$ cat config.mk
export PLATFORM = ihp-sg13g2
export DESIGN_NAME = adc_data_output
export DESIGN_NICKNAME = d
export VERILOG_FILES = /design/src/rtl/adc_data_output.sv
export SDC_FILE = /design/constraint.sdc
export NUM_CORES = 1
export LEC_CHECK = 0
export BUFFER_PORTS_ARGS = -buffer_cell sg13g2_buf_2
export CAP_MARGIN = 15
export CORE_UTILIZATION = 52
export DETAILED_ROUTE_END_ITERATION = 16
export GPL_TIMING_DRIVEN = 0
export PLACE_DENSITY = 0.8
export SYNTH_ARGS = -nofsm -noshare
export SYNTH_HDL_FRONTEND = slang
export SYNTH_SLANG_ARGS = --single-unit
$ cat constraint.sdc
create_clock -name MCLK -period 1.55 [get_ports MCLK]
set_input_delay 0.155 -clock MCLK [delete_from_list [all_inputs] [get_ports MCLK]]
set_output_delay 0.155 -clock MCLK [all_outputs]
set_load 0.01 [all_outputs]
$ cat src/rtl/adc_data_output.sv
// adc_data_output: 4-lane nDRDY/DOUT frame serializer fed through a one-deep holding register
// Ports: MCLK clock (rising edge); nRST async active-low reset; nSYNC_IN sync active-low abort/resync;
//   DIN_VALID/DIN_READY/DIN frame handshake, DIN[k] leaves on DOUT[k] MSB-first;
//   nDRDY one-cycle frame strobe; DOUT serial lanes; BUSY while shifting; UNDERRUN empty-slot pulse.
// Option: define ADC_TX_REPEAT_EN to resend the last transmitted frame on slots with an empty hold.
module adc_data_output #(
  parameter int WORD_W       = 64,
  parameter int LANES        = 4,
  parameter int FRAME_PERIOD = 128
) (
  input  logic                         MCLK,
  input  logic                         nRST,
  input  logic                         nSYNC_IN,
  input  logic                         DIN_VALID,
  output logic                         DIN_READY,
  input  logic [LANES-1:0][WORD_W-1:0] DIN,
  output logic                         nDRDY,
  output logic [LANES-1:0]             DOUT,
  output logic                         BUSY,
  output logic                         UNDERRUN
);
  localparam int PW = $clog2(FRAME_PERIOD);
  localparam int BW = $clog2(WORD_W);
  if (FRAME_PERIOD < WORD_W + 2) begin : g_bad_period
    $error("FRAME_PERIOD must be >= WORD_W+2");
  end
  typedef enum logic {IDLE, SHIFT} state_t;
  state_t state, state_n;
  logic [PW-1:0] pcnt;
  logic [BW-1:0] bcnt;
  logic [LANES-1:0][WORD_W-1:0] hold, shreg, src, sh_src;
  logic hold_full, slot, idle_slot, load, run, underrun_n;
`ifdef ADC_TX_REPEAT_EN
  logic [LANES-1:0][WORD_W-1:0] last;
  logic have_last;
`endif
  assign DIN_READY = ~hold_full;
  assign slot = pcnt == PW'(FRAME_PERIOD - 1);
  assign idle_slot = nSYNC_IN && state == IDLE && slot;
  assign run = state_n == SHIFT;
  // the bit driven next cycle comes from the freshly loaded frame or the running shift register
  assign sh_src = load ? src : shreg;
  always_comb begin
    underrun_n = idle_slot && !hold_full;
`ifdef ADC_TX_REPEAT_EN
    load = idle_slot && (hold_full || have_last);
    src = hold_full ? hold : last;
`else
    load = idle_slot && hold_full;
    src = hold;
`endif
    state_n = !nSYNC_IN ? IDLE :
              load ? SHIFT :
              (state == SHIFT && bcnt == BW'(WORD_W - 1)) ? IDLE : state;
  end
  always_ff @(posedge MCLK or negedge nRST) begin
    if (!nRST) state <= IDLE;
    else state <= state_n;
  end
  always_ff @(posedge MCLK or negedge nRST) begin
    if (!nRST) begin
      pcnt <= '0;
      bcnt <= '0;
      hold <= '0;
      hold_full <= 1'b0;
      shreg <= '0;
      nDRDY <= 1'b1;
      DOUT <= '0;
      BUSY <= 1'b0;
      UNDERRUN <= 1'b0;
    end else begin
      pcnt <= (!nSYNC_IN || slot) ? '0 : pcnt + PW'(1);
      bcnt <= (run && !load) ? bcnt + BW'(1) : '0;
      UNDERRUN <= underrun_n;
      nDRDY <= ~load;
      BUSY <= run;
      if (DIN_VALID && !hold_full) begin
        hold <= DIN;
        hold_full <= 1'b1;
      end else if (load) hold_full <= 1'b0;
      for (int k = 0; k < LANES; k++) begin
        DOUT[k] <= run & sh_src[k][WORD_W-1];
        if (run) shreg[k] <= {sh_src[k][WORD_W-2:0], 1'b0};
      end
    end
  end
`ifdef ADC_TX_REPEAT_EN
  always_ff @(posedge MCLK or negedge nRST) begin
    if (!nRST) begin
      last <= '0;
      have_last <= 1'b0;
    end else if (load) begin
      last <= src;
      have_last <= 1'b1;
    end
  end
`endif
endmodule
After elaboration in Yosys (flattened, before gate mapping)
Cells that the tools add are included.
{ "word_totals": {"register_bits": 529, "latchBits": 0, "ram_bits": 0, "romBits": 0, "inputBits": 260, "elab_cells": 46, "mem_count": 0} }
{ "classes": {"n_addsub": 2, "mul": 0, "n_div": 0, "n_lt_le_gt_ge": 0, "eq_ne": 2, "shift": 0, "n_mux": 8, "n_bitwise": 7, "reduce_logical": 12} }
{ "op_table": {"columns": ["operator", "count"], "rows": [
  ["$mux W256", 1],
  ["$add A7 B1 Y7 const B", 1],
  ["$eq A7 B7 Y1 const B", 1],
  ["$logic_and A1 B1 Y1", 7],
  ["$mux W7", 1],
  ["$add A6 B1 Y6 const B", 1],
  ["$eq A6 B6 Y1 const B", 1],
  ["$mux W6", 1],
  ["$mux W1", 5],
  ["$and A1 B1 Y1", 4],
  ["$logic_not A1 Y1", 3],
  ["$not A1 Y1", 3],
  ["$reduce_bool A2 Y1", 1],
  ["$logic_or A1 B1 Y1", 1]
]} }

Logic depth before layout (Yosys ltp)
Gate-level depths: netlist (run 1).
{ "logic_depth": {"ltp_word": 8, "mapped_depth": 11, "mapped_depth_nobuf": 5} }

Worst setup path before layout (run 1)
OpenSTA, ideal clock, no wires.
{ "synth_path": {"path_kind": "reg2reg", "startpoint": "register bcnt[0]", "endpoint": "register shreg[100] (netlist bit)", "setup_ps": 118, "arrival_time_ps": 1244, "required_ps": 1432, "slack_ps": 188, "stages_incl_launch_ff": 12, "n_path_buf": 6, "path_cell_list": "dfrbpq_1 -> buf_8 -> nand4_1 -> o21ai_1 -> buf_4 -> nor2b_2 -> buf_8 -> inv_8 -> buf_16 -> buf_16 -> buf_16 -> mux2_1"} }
{ "synth_via": {"elab_chain_cells": 5} }
{ "synth_rtl": {"columns": ["item", "line", "source"], "rows": [
  ["start: declaration", "30", "logic [BW-1:0] bcnt;"],
  ["start signal: assignment", "73", "bcnt <= (run && !load) ? bcnt + BW'(1) : '0;"],
  ["$eq A6 B6 Y1", "54", "(state == SHIFT && bcnt == BW'(WORD_W - 1)) ? IDLE : state;"],
  ["$logic_and A1 B1 Y1", "54", null],
  ["$mux W1", "54", null],
  ["$mux W1", "53", "load ? SHIFT :"],
  ["$mux W1", "52", "state_n = !nSYNC_IN ? IDLE :"],
  ["end signal: indexed assignment", "83", "if (run) shreg[k] <= {sh_src[k][WORD_W-2:0], 1'b0};"],
  ["end: declaration", "31", "logic [LANES-1:0][WORD_W-1:0] hold, shreg, src, sh_src;"]
]} }
Every way passes these cells.
A chain may end at the register's enable or synchronous reset.

Worst setup path after layout (run 1)
{ "layout_path": {"startpoint": "input port DIN_VALID", "endpoint": "register hold[154] (netlist bit)"} }
{ "layout_via": {"elab_chain_cells": 1} }
{ "layout_rtl": {"columns": ["item", "line", "source"], "rows": [
  ["start: declaration", "14", "input logic DIN_VALID,"],
  ["$logic_and A1 B1 Y1", "77", "if (DIN_VALID && !hold_full) begin"],
  ["end signal: assignment", "64", "hold <= '0;"],
  ["end signal: assignment", "78", "hold <= DIN;"],
  ["end: declaration", "31", null]
]} }
Every way passes these cells.

==> results_dict.tcl, run 1 <==
set metrics [dict create \
    internal_power_mw 28.64 \
    htree_levels 4 \
    synthFlopType "dfrbpq_1" \
    taps 0 \
    r2r_start "pcnt[2]" \
    row_count 74 \
    wl_metal2_um 47640 \
    start_util_pct 53.05 \
    numClockSinks 529 \
    die_h_um 319.8 \
    worstMarginPinSlew_ns 0.2926 \
    layout_common_cells "mux2_1 (752), dfrbpq_1 (519), buf_2 (302)" \
    drv_fanout 1 \
    cts_made_buffers 84 \
    required_ns 1.75 \
    timing.hold.ws_ns 0.04456 \
    grt_pass1_wl_um 123600 \
    timing.fmax_mhz 649.9 \
    crit_buf_inv 8 \
    routed-wl-metal4_um 1754 \
    synth_nets 1712 \
    core_sq_um 79490 \
    gr-total-overflow 0 \
    min_path_type "in2reg" \
    die_x_um 319.8 \
    seq_area_frac_synth_pct 61.46 \
    drv_cap 0 \
    arrival_ns 1.74 \
    worstRegToRegCells 8 \
    area_growth_pct 30.57 \
    timing.critical_path.depth 10 \
    drt-pass1-iter-count 5 \
    ys_seq_elements 529 \
    seq_power_share_pct 56.6 \
    end_kind "flip-flop" \
    grt_pass1_vias 16020 \
    critical_path.cell_chain "buf_2 -> dlygate4sd3_1 -> inv_1 -> nor2_1 -> buf_4 -> buf_1 -> buf_2 -> buf_1 -> buf_2 -> mux2_1" \
    io_pins 268 \
    top_layer "Metal4" \
    dp_hpwl_um 54370 \
    period_needed_ns 1.539 \
    grt_max_degree 17 \
    vias_per_cell 6.465 \
    drt_iter0_drc 838 \
    drcViolationCount 0 \
    critPathKind "in2reg" \
    antenna_found_initial 0 \
    power.switching_mw 4.816 \
    crit_slowest_cell "dlygate4sd3_1" \
    r2r-end "shreg[78]" \
    hold_end "hold[253]" \
    hold_depth 2 \
    fin_crit_sh_pct 99.26 \
    nNetsFinal 2503 \
    power_density_nw_per_um2 607.6 \
    clockPowerShare_pct 40.2 \
    synth_warnings 1 \
    avgRoutedWirePerCell_um 36.84 \
    postSynthAreaPerCell_sq_um 29.04 \
    synth_area_sq_um 42160 \
    switching_share_pct 14.39 \
    worstPathMaxFanout 8 \
    drv_slew 0 \
    synthDistinctLibCells 25 \
    dp_slack_ns -0.8987 \
    routabilityCongestion 0.5456 \
    wl_metal3_um 33720 \
    clockBufferDepth 3 \
    n_antenna_cell 0 \
    r2r_slack_ns 0.05 \
    violations "fanout limit" \
    setup_ws_ns 0.01140 \
    drive_gt1_share_pct 22.30 \
    path_clk_slew_ns 0.02 \
    slew-limit-headroom_pct 88.33 \
    max-vdd-ir-drop_uv 11710 \
    path_common_cell "buf_2" \
    p_leak_nw 2145 \
    slowest_delay_ns 0.36 \
    hold_violations 0 \
    hp-start "DIN[253]" \
    cts_tree "done" \
    start_kind "primary input" \
    combPwrFrac_pct 3.3 \
    routed_wl_um 83120 \
    final-setup-viol-count 0 \
    num_vias 14590 \
    numPortBuffers 266 \
    cp_top_family "buffers and inverters" \
    root_buffer "buf_16" \
    ant_nets 0 \
    synthCells 1452 \
    dieArea_sq_um 102200 \
    clock_skew_ns 0.007509 \
    clkLatencyLatePin_ns 0.33 \
    layout_commonest_cell "mux2_1" \
    grtUsageTotal_pct 10.39 \
    status "finished, violations left" \
]
==> stage by stage <==
| stage | instance area (sq um) | util [%] | instances | setup TNS, ns | total power, mW |
|---|---|---|---|---|---|
| final | 55050 | 69.26 | 2256 | 0 | 33.45 |
| after global routing | 55050 | 69.26 | 2256 | -1.153 | 34.13 |
| after CTS | 54760 | 68.90 | 2250 | 0 | 33.45 |
| after detailed placement | 45850 | 57.68 | 1893 | -120.55 | 19.73 |
| after global placement | 44580 | 56.08 | 1718 | -2600.06 | 20.00 |
| after floorplan | 42160 | - | 1452 | 0 | 19.19 |
==> logic make-up (layout without fill, tap and decap cells) <==
logic type	count (synthesis)	count (layout)	synth area share, %
AOI/OAI and AO/OA	11	11	0.2367
xor gates and xnor gates	10	10	0.3442
buffers and inverters	107	911	4.712
DFF	529	529	61.46
muxes	752	752	32.36
and+or+nand+nor	43	43	0.8864
==> cells in the mapped netlist, types with 2 or more instances <==
cell type,count,area share (%)
a21oi_1,6,0.13
buf_1,32,0.55
buf_16,26,2.8
buf_2,19,0.41
buf_4,15,0.52
buf_8,5,0.28
dfrbpq_1,529,61
inv_1,9,0.12
mux2_1,752,32
nand2_1,13,0.22
nand2b_1,4,0.086
nand3_1,4,0.086
nand4_1,2,0.052
nor2_1,13,0.22
o21ai_1,5,0.11
xnor2_1,2,0.069
xor2_1,8,0.28
==> metal layers <==
metal,up-vias,GRT usage [%]
Metal5,-,0
Metal1,7246,-
Metal3,241,15.26
Metal2,7099,27.30
Metal4,0,0.2042
==> state kept, by name, indices dropped and copies added, names as in the netlist <==
register / flops
BUSY: 1
DOUT: 4
UNDERRUN: 1
bcnt: 6
hold: 256
hold_full: 1
nDRDY: 1
pcnt: 7
shreg: 252
==> power by group through the flow <==
stage	clock network, mW	registers, mW	logic, mW
detailed placement	0	19.0	0.680
floorplan	0	19.0	0.175
CTS	13.5	18.9	1.06
finish	13.4	18.9	1.09
global route	14.0	18.9	1.17
global placement	0	19.4	0.597
==> final cells by class <==
| class | instances | area [sq um] |
|---|---|---|
| timing repair buffer | 711 | 8375 |
| clock buffer | 98 | 4445 |
| sequential | 529 | 25930 |
| inverter | 10 | 83.46 |
| buffer | 91 | 1940 |
| multi-input combinational | 816 | 14270 |
| fill | 2878 | 24430 |
| clock inverter | 1 | 5.443 |
==> worst register-to-register path, delay by kind of cell, from the launching register on <==
family        cells  stage delay, ns
mux               2            0.34
simple gates      2            0.34
flops             1            0.19
buf+inv           4            0.50
==> repair_timing <==
item | CTS | global route
hold endpoints to repair | 238 | 4
setup endpoints to repair | 389 | 282
hold buffers | 238 | 4
gates resized for setup | 113 | 34
pin swaps | 5 | 3
setup buffers | 25 | 8
==> worst max-delay path by stage <==
| stage | from | end | slack (ns) |
|---|---|---|---|
| after global placement | nRST | shreg[29] | -5.20 |
| after CTS | pcnt[3] | shreg[207] | 0.005 |
| after global routing | pcnt[2] | shreg[78] | -0.04 |
| after detailed placement | pcnt[0] | shreg[252] | -0.90 |
| final | DIN_VALID | hold[154] | 0.01 |
| after floorplan | bcnt[0] | shreg[100] | 0.19 |
Power figures use the tool's default switching activity.
==> run 2: changes to the inputs <==
--- a/config.mk
+++ b/config.mk
@@ -7,10 +7,10 @@
 export LEC_CHECK = 0
 export BUFFER_PORTS_ARGS = -buffer_cell sg13g2_buf_2
 export CAP_MARGIN = 15
-export CORE_UTILIZATION = 52
+export CORE_UTILIZATION = 58
 export DETAILED_ROUTE_END_ITERATION = 16
 export GPL_TIMING_DRIVEN = 0
-export PLACE_DENSITY = 0.8
+export PLACE_DENSITY = 0.87
 export SYNTH_ARGS = -nofsm -noshare
 export SYNTH_HDL_FRONTEND = slang
 export SYNTH_SLANG_ARGS = --single-unit
==> run 2 against run 1 <==
  * The run ends with fanout limit, setup timing unresolved
  * Flip-flop and latch count is the same
  * Setup slack lost 0.024 ns
  * Largest cell class unchanged
  * Power grew 0.75%
  * Non-clock buffer count grew 41
  * Final area grew 3.1%
  * Worst hold slack gained 0.24 ns
  * Sequential power is essentially flat
  * Critical endpoint is now shreg[195]
  * Combinational power grew 6%
  * Routed wire length grew 17%
  * Global-route usage grew 2.2 points
  * First-iteration DRC count grew 47%
  * Cell count grew 1.8%
==> results_dict.tcl, run 2 (synthesis gave the netlist of run 1 again) <==
set metrics [dict create \
    nNetsFinal 2544 \
    cp_top_family "buffers and inverters" \
    required_ns 1.83 \
    crit_buf_inv 6 \
    root_buffer "buf_8" \
    drv_cap 0 \
    arrival_ns 1.85 \
    fill_cells 2008 \
    gr-total-overflow 0 \
    fin_setup_tns_ns -0.03388 \
    htree_levels 4 \
    grtUsageTotal_pct 12.56 \
    grt_pass1_vias 16390 \
    drive_gt1_share_pct 22.59 \
    core_sq_um 71250 \
    drcViolationCount 0 \
    routed_wl_um 97200 \
    seqCellArea_sq_um 25930 \
    critical_path.cell_chain "nand4_1 -> nor4_2 -> buf_8 -> buf_16 -> buf_16 -> buf_16 -> buf_16 -> buf_16 -> mux2_1 -> mux2_1" \
    clock_skew_ns 0.01048 \
    critPathKind "reg2reg" \
    routabilityCongestion 0.5336 \
    largest_reg_flops 256 \
    clockBufferDepth 3 \
    violations "fanout limit, setup timing" \
    end_kind "flip-flop" \
    crit_slowest_cell "nor4_2" \
    cts_made_buffers 84 \
    die_h_um 304.6 \
    drt-pass1-iter-count 5 \
    n_antenna_cell 0 \
    area_growth_pct 34.58 \
    dieArea_sq_um 92800 \
    row_count 70 \
    drv_slew 0 \
    die_x_um 304.6 \
    fin_crit_sh_pct 100.8 \
    ant_nets 0 \
    max-vdd-ir-drop_uv 20930 \
    final-setup-viol-count 3 \
    multi_input_area_sq_um 14270 \
    worstPathMaxFanout 8 \
    status "finished, violations left" \
    path_clk_slew_ns 0.02 \
    rsz0062_at_grt "true" \
    numPortBuffers 266 \
    taps 0 \
    io_pins 268 \
    min_path_type "reg2reg" \
    start_util_pct 59.18 \
    dp_hpwl_um 54000 \
    final_area_sq_um 56750 \
    path_common_cell "buf_16" \
    cts_tree "done" \
    hold_violations 0 \
    drt_iter0_drc 1234 \
    avgRoutedWirePerCell_um 42.32 \
    timing.fmax_mhz 639.8 \
    clkLatencyLatePin_ns 0.42 \
    power_density_nw_per_um2 594.0 \
    slowest_delay_ns 0.22 \
    dpl_cell_area_sq_um 45860 \
    setup_ws_ns -0.01309 \
    vias_per_cell 6.956 \
    top_register "hold" \
    numClockSinks 529 \
    p_leak_nw 1607 \
    slew-limit-headroom_pct 86.34 \
    start_kind "flip-flop" \
    total_power_mw 33.70 \
    num_vias 15980 \
    timing.hold.ws_ns 0.2864 \
    drv_fanout 1 \
    layout_common_cells "mux2_1 (750), dfrbpq_1 (520), buf_2 (287)" \
    worstMarginPinSlew_ns 0.3424 \
    dp_slack_ns -0.8823 \
    grt_max_degree 17 \
    grt_pass1_wl_um 134100 \
    period_needed_ns 1.563 \
    layout_commonest_cell "mux2_1" \
    reg.largest.list "hold x256, shreg x252, pcnt x7" \
    antenna_found_initial 0 \
]
==> run 2: routing by layer <==
layer	track usage (%)	routed length, um	vias to the layer above
Metal1	-	-	7337
Metal2	34.42	55710	7960
Metal3	16.56	34750	676
Metal4	1.240	6722	6
Metal5	0	18	-
==> run 2: cell type report <==
| type | instances | area share, % |
|---|---|---|
| flip-flops and latches | 529 | 45.70 |
| multi-input cells | 816 | 25.14 |
| repair buffers | 754 | 17.65 |
| clock buffers | 98 | 7.795 |
| plain buffers | 89 | 3.591 |
| inverters | 10 | 0.1183 |
| clock inverters | 1 | 0.009592 |
==> run 2: worst register-to-register path, delay by kind of cell (launching register included) <==
family        cells  stage delay, ns
buf+inv           6            0.53
flops             1            0.20
mux               2            0.30
simple gates      2            0.41
==> run 2: power by group <==
group	total [mW]	internal (mW)	switching, mW
combinational	1.16	0.701	0.461
clock	13.6	9.13	4.47
sequential	18.9	18.8	0.153
total	33.7	28.6	5.08
==> run 2: worst paths after layout <==
kind	startpoint	endpoint	slack, ns	depth (start not counted)
worst max-delay path	pcnt[3]	shreg[195]	-0.01	10
worst min-delay path	hold[128]	shreg[129]	0.29	2
worst max register to register	pcnt[3]	shreg[195]	-0.01	10
worst min register to register	hold[128]	shreg[129]	0.29	2
max in group asynchronous	nRST	shreg[171]	0.27	7
min in group asynchronous	nRST	shreg[70]	0.59	4
==> run 2: per-stage QoR <==
stage | utilization (%) | cells
2_1_floorplan | - | 1452
3_3_place_gp | 62.56 | 1718
3_5_place_dp | 64.36 | 1894
4_1_cts | 77.24 | 2253
5_1_grt | 79.64 | 2297
6_report | 79.64 | 2297
==> run 2: repair_timing <==
| action | in CTS | in global routing |
|---|---|---|
| gates resized for setup | 122 | 131 |
| endpoints found under the setup margin | 393 | 336 |
| setup buffers | 6 | 52 |
| pin swaps | 5 | 5 |
| hold buffers | 258 | 0 |
| hold endpoints to repair | 258 | 0 |
==> run 3: changes to the inputs <==
--- a/config.mk
+++ b/config.mk
@@ -7,10 +7,10 @@
 export LEC_CHECK = 0
 export BUFFER_PORTS_ARGS = -buffer_cell sg13g2_buf_2
 export CAP_MARGIN = 15
-export CORE_UTILIZATION = 58
+export CORE_UTILIZATION = 30
 export DETAILED_ROUTE_END_ITERATION = 16
 export GPL_TIMING_DRIVEN = 0
-export PLACE_DENSITY = 0.87
+export PLACE_DENSITY = 0.52
 export SYNTH_ARGS = -nofsm -noshare
 export SYNTH_HDL_FRONTEND = slang
 export SYNTH_SLANG_ARGS = --single-unit
==> run 3 against run 2 <==
  * The run still ends with fanout limit, setup timing unresolved
  * Clock skew grew 0.027 ns
  * Power shrank 0.43%
  * Final area grew 0.23%
  * Non-clock buffer count grew 2
  * Maximum frequency shrank 0.62%
  * First-iteration DRC count shrank 69%
  * Worst hold slack gained 0.0017 ns
==> results_dict.tcl, run 3 (synthesis gave the netlist of run 1 again) <==
set metrics [dict create \
    use_metal4_pct 0 \
    reg.largest.list "hold x256, shreg x252, pcnt x7" \
    rsz0062_at_grt "true" \
    numPortBuffers 266 \
    r2r_slack_ns -0.02 \
    io_pins 268 \
    top_register "hold" \
    numClockSinks 529 \
    timing.hold.ws_ns 0.2881 \
    htree_levels 4 \
    antenna_found_initial 2 \
    power_density_nw_per_um2 590.1 \
    root_buffer "buf_16" \
    taps 0 \
    slowest_delay_ns 0.21 \
    die_h_um 409.9 \
    dp_hpwl_um 60640 \
    r2r-end "shreg[133]" \
    max-vdd-ir-drop_uv 7198 \
    critical_path.cell_chain "nand4_1 -> nor4_2 -> buf_8 -> buf_1 -> buf_8 -> buf_4 -> buf_2 -> mux2_1 -> mux2_1" \
    seqCellArea_sq_um 25930 \
    worstRegToRegCells 9 \
    hp-start "bcnt[5]" \
    fin_crit_sh_pct 101.5 \
    largest_reg_flops 256 \
    hold_end "bcnt[5]" \
    grt_use_metal3_pct 11.20 \
    routed_wl_um 83630 \
    grt_pass1_wl_um 124200 \
    drv_fanout 1 \
    cts_tree "done" \
    drv_cap 0 \
    area_growth_pct 34.89 \
    nNetsFinal 2546 \
    grt_use_metal2_pct 14.95 \
    cts_made_buffers 84 \
    min_path_type "reg2reg" \
    start_kind "flip-flop" \
    busiest_layer "Metal2" \
    grtUsageTotal_pct 6.468 \
    multi_input_area_sq_um 14260 \
    grt_pass1_vias 16090 \
    drt_iter0_drc 385 \
    drv_slew 0 \
    worstPathMaxFanout 8 \
    hold_depth 2 \
    gr-total-overflow 0 \
    violations "fanout limit, setup timing" \
    layout_common_cells "mux2_1 (752), dfrbpq_1 (519), buf_2 (312)" \
    critPathKind "reg2reg" \
    timing.fmax_mhz 635.8 \
    layout_commonest_cell "mux2_1" \
    die_x_um 409.9 \
    crit_slowest_cell "nor4_2" \
    p_leak_nw 5706 \
    period_needed_ns 1.573 \
    num_vias 13720 \
    ant_nets 0 \
    drive_gt1_share_pct 23.62 \
    final_area_sq_um 56870 \
    core_sq_um 138700 \
    start_util_pct 30.40 \
    drcViolationCount 0 \
    vias_per_cell 5.965 \
    slew-limit-headroom_pct 88.01 \
    status "finished, violations left" \
    path_clk_slew_ns 0.02 \
    drt-pass1-iter-count 4 \
    row_count 98 \
    dieArea_sq_um 168000 \
    arrival_ns 1.80 \
    avgRoutedWirePerCell_um 36.36 \
    required_ns 1.78 \
    worstMarginPinSlew_ns 0.3005 \
    routabilityCongestion 0.5170 \
    hold_violations 0 \
    clockBufferDepth 3 \
    setup_ws_ns -0.02276 \
    end_kind "flip-flop" \
    clkLatencyLatePin_ns 0.36 \
    fill_cells 7791 \
    dpl_cell_area_sq_um 45810 \
    grt_max_degree 17 \
    final-setup-viol-count 41 \
    r2r_start "pcnt[2]" \
    clock_skew_ns 0.03720 \
]
==> run 3: worst max-delay path by stage <==
stage	start	to	slack, ns	depth (start not counted)
floorplan	bcnt[0]	shreg[100]	0.19	11
global placement	nRST	hold[91]	-5.55	1
detailed placement	pcnt[0]	shreg[251]	-1.05	13
CTS	bcnt[1]	bcnt[5]	-0.04	20
global route	bcnt[0]	shreg[78]	-0.17	10
finish	pcnt[2]	shreg[133]	-0.02	9
==> run 3: cell type report <==
cell class	count	area share, %
inverter	10	0.1467
clock inverter	1	0.009571
sequential	529	45.60
antenna	1	0.009571
clock buffer	98	7.816
buffer	88	3.101
timing repair buffer	757	18.24
multi-input combinational	816	25.08
==> run 3: through the flow <==
step / setup TNS, ns / setup slack (ns) / cells / power (mW) / util (%)
after floorplan: 0 / 0.1879 / 1452 / 19.19 / -
after global placement: -2808.96 / -5.552 / 1718 / 20.05 / 32.14
after detailed placement: -173.20 / -1.048 / 1888 / 19.74 / 33.03
after CTS: -0.04387 / -0.04387 / 2276 / 33.79 / 39.78
after global routing: -23.84 / -0.1703 / 2299 / 34.42 / 41.00
final: -0.3616 / -0.02276 / 2300 / 33.56 / 41.01
==> run 3: critical path, delay by kind of cell, from the launching register on <==
family        cells  cell delay (ns)
buf+inv           5             0.58
flops             1             0.19
mux               2             0.31
simple gates      2             0.38
==> run 3: report_power, final <==
group	total, mW	internal (mW)	switching, mW
Clock	13.6	9.17	4.38
Combinational	1.09	0.694	0.398
Sequential	18.9	18.8	0.119
Total	33.6	28.7	4.90
==> run 3: metal layers <==
layer	wire length, um	share of wire [%]	vias up
Metal3	39400	47	48
Metal5	14	0.017	-
Metal4	300	0.36	2
Metal2	43920	53	6326
Metal1	-	-	7343
==> run 3: what timing repair did <==
action | in CTS | in global routing
pin swaps | 5 | 7
cloned | 0 | 0
setup buffers | 39 | 30
resized for setup | 125 | 142
hold buffers | 257 | 1
setup endpoints to repair | 453 | 287
hold endpoints to repair | 257 | 1
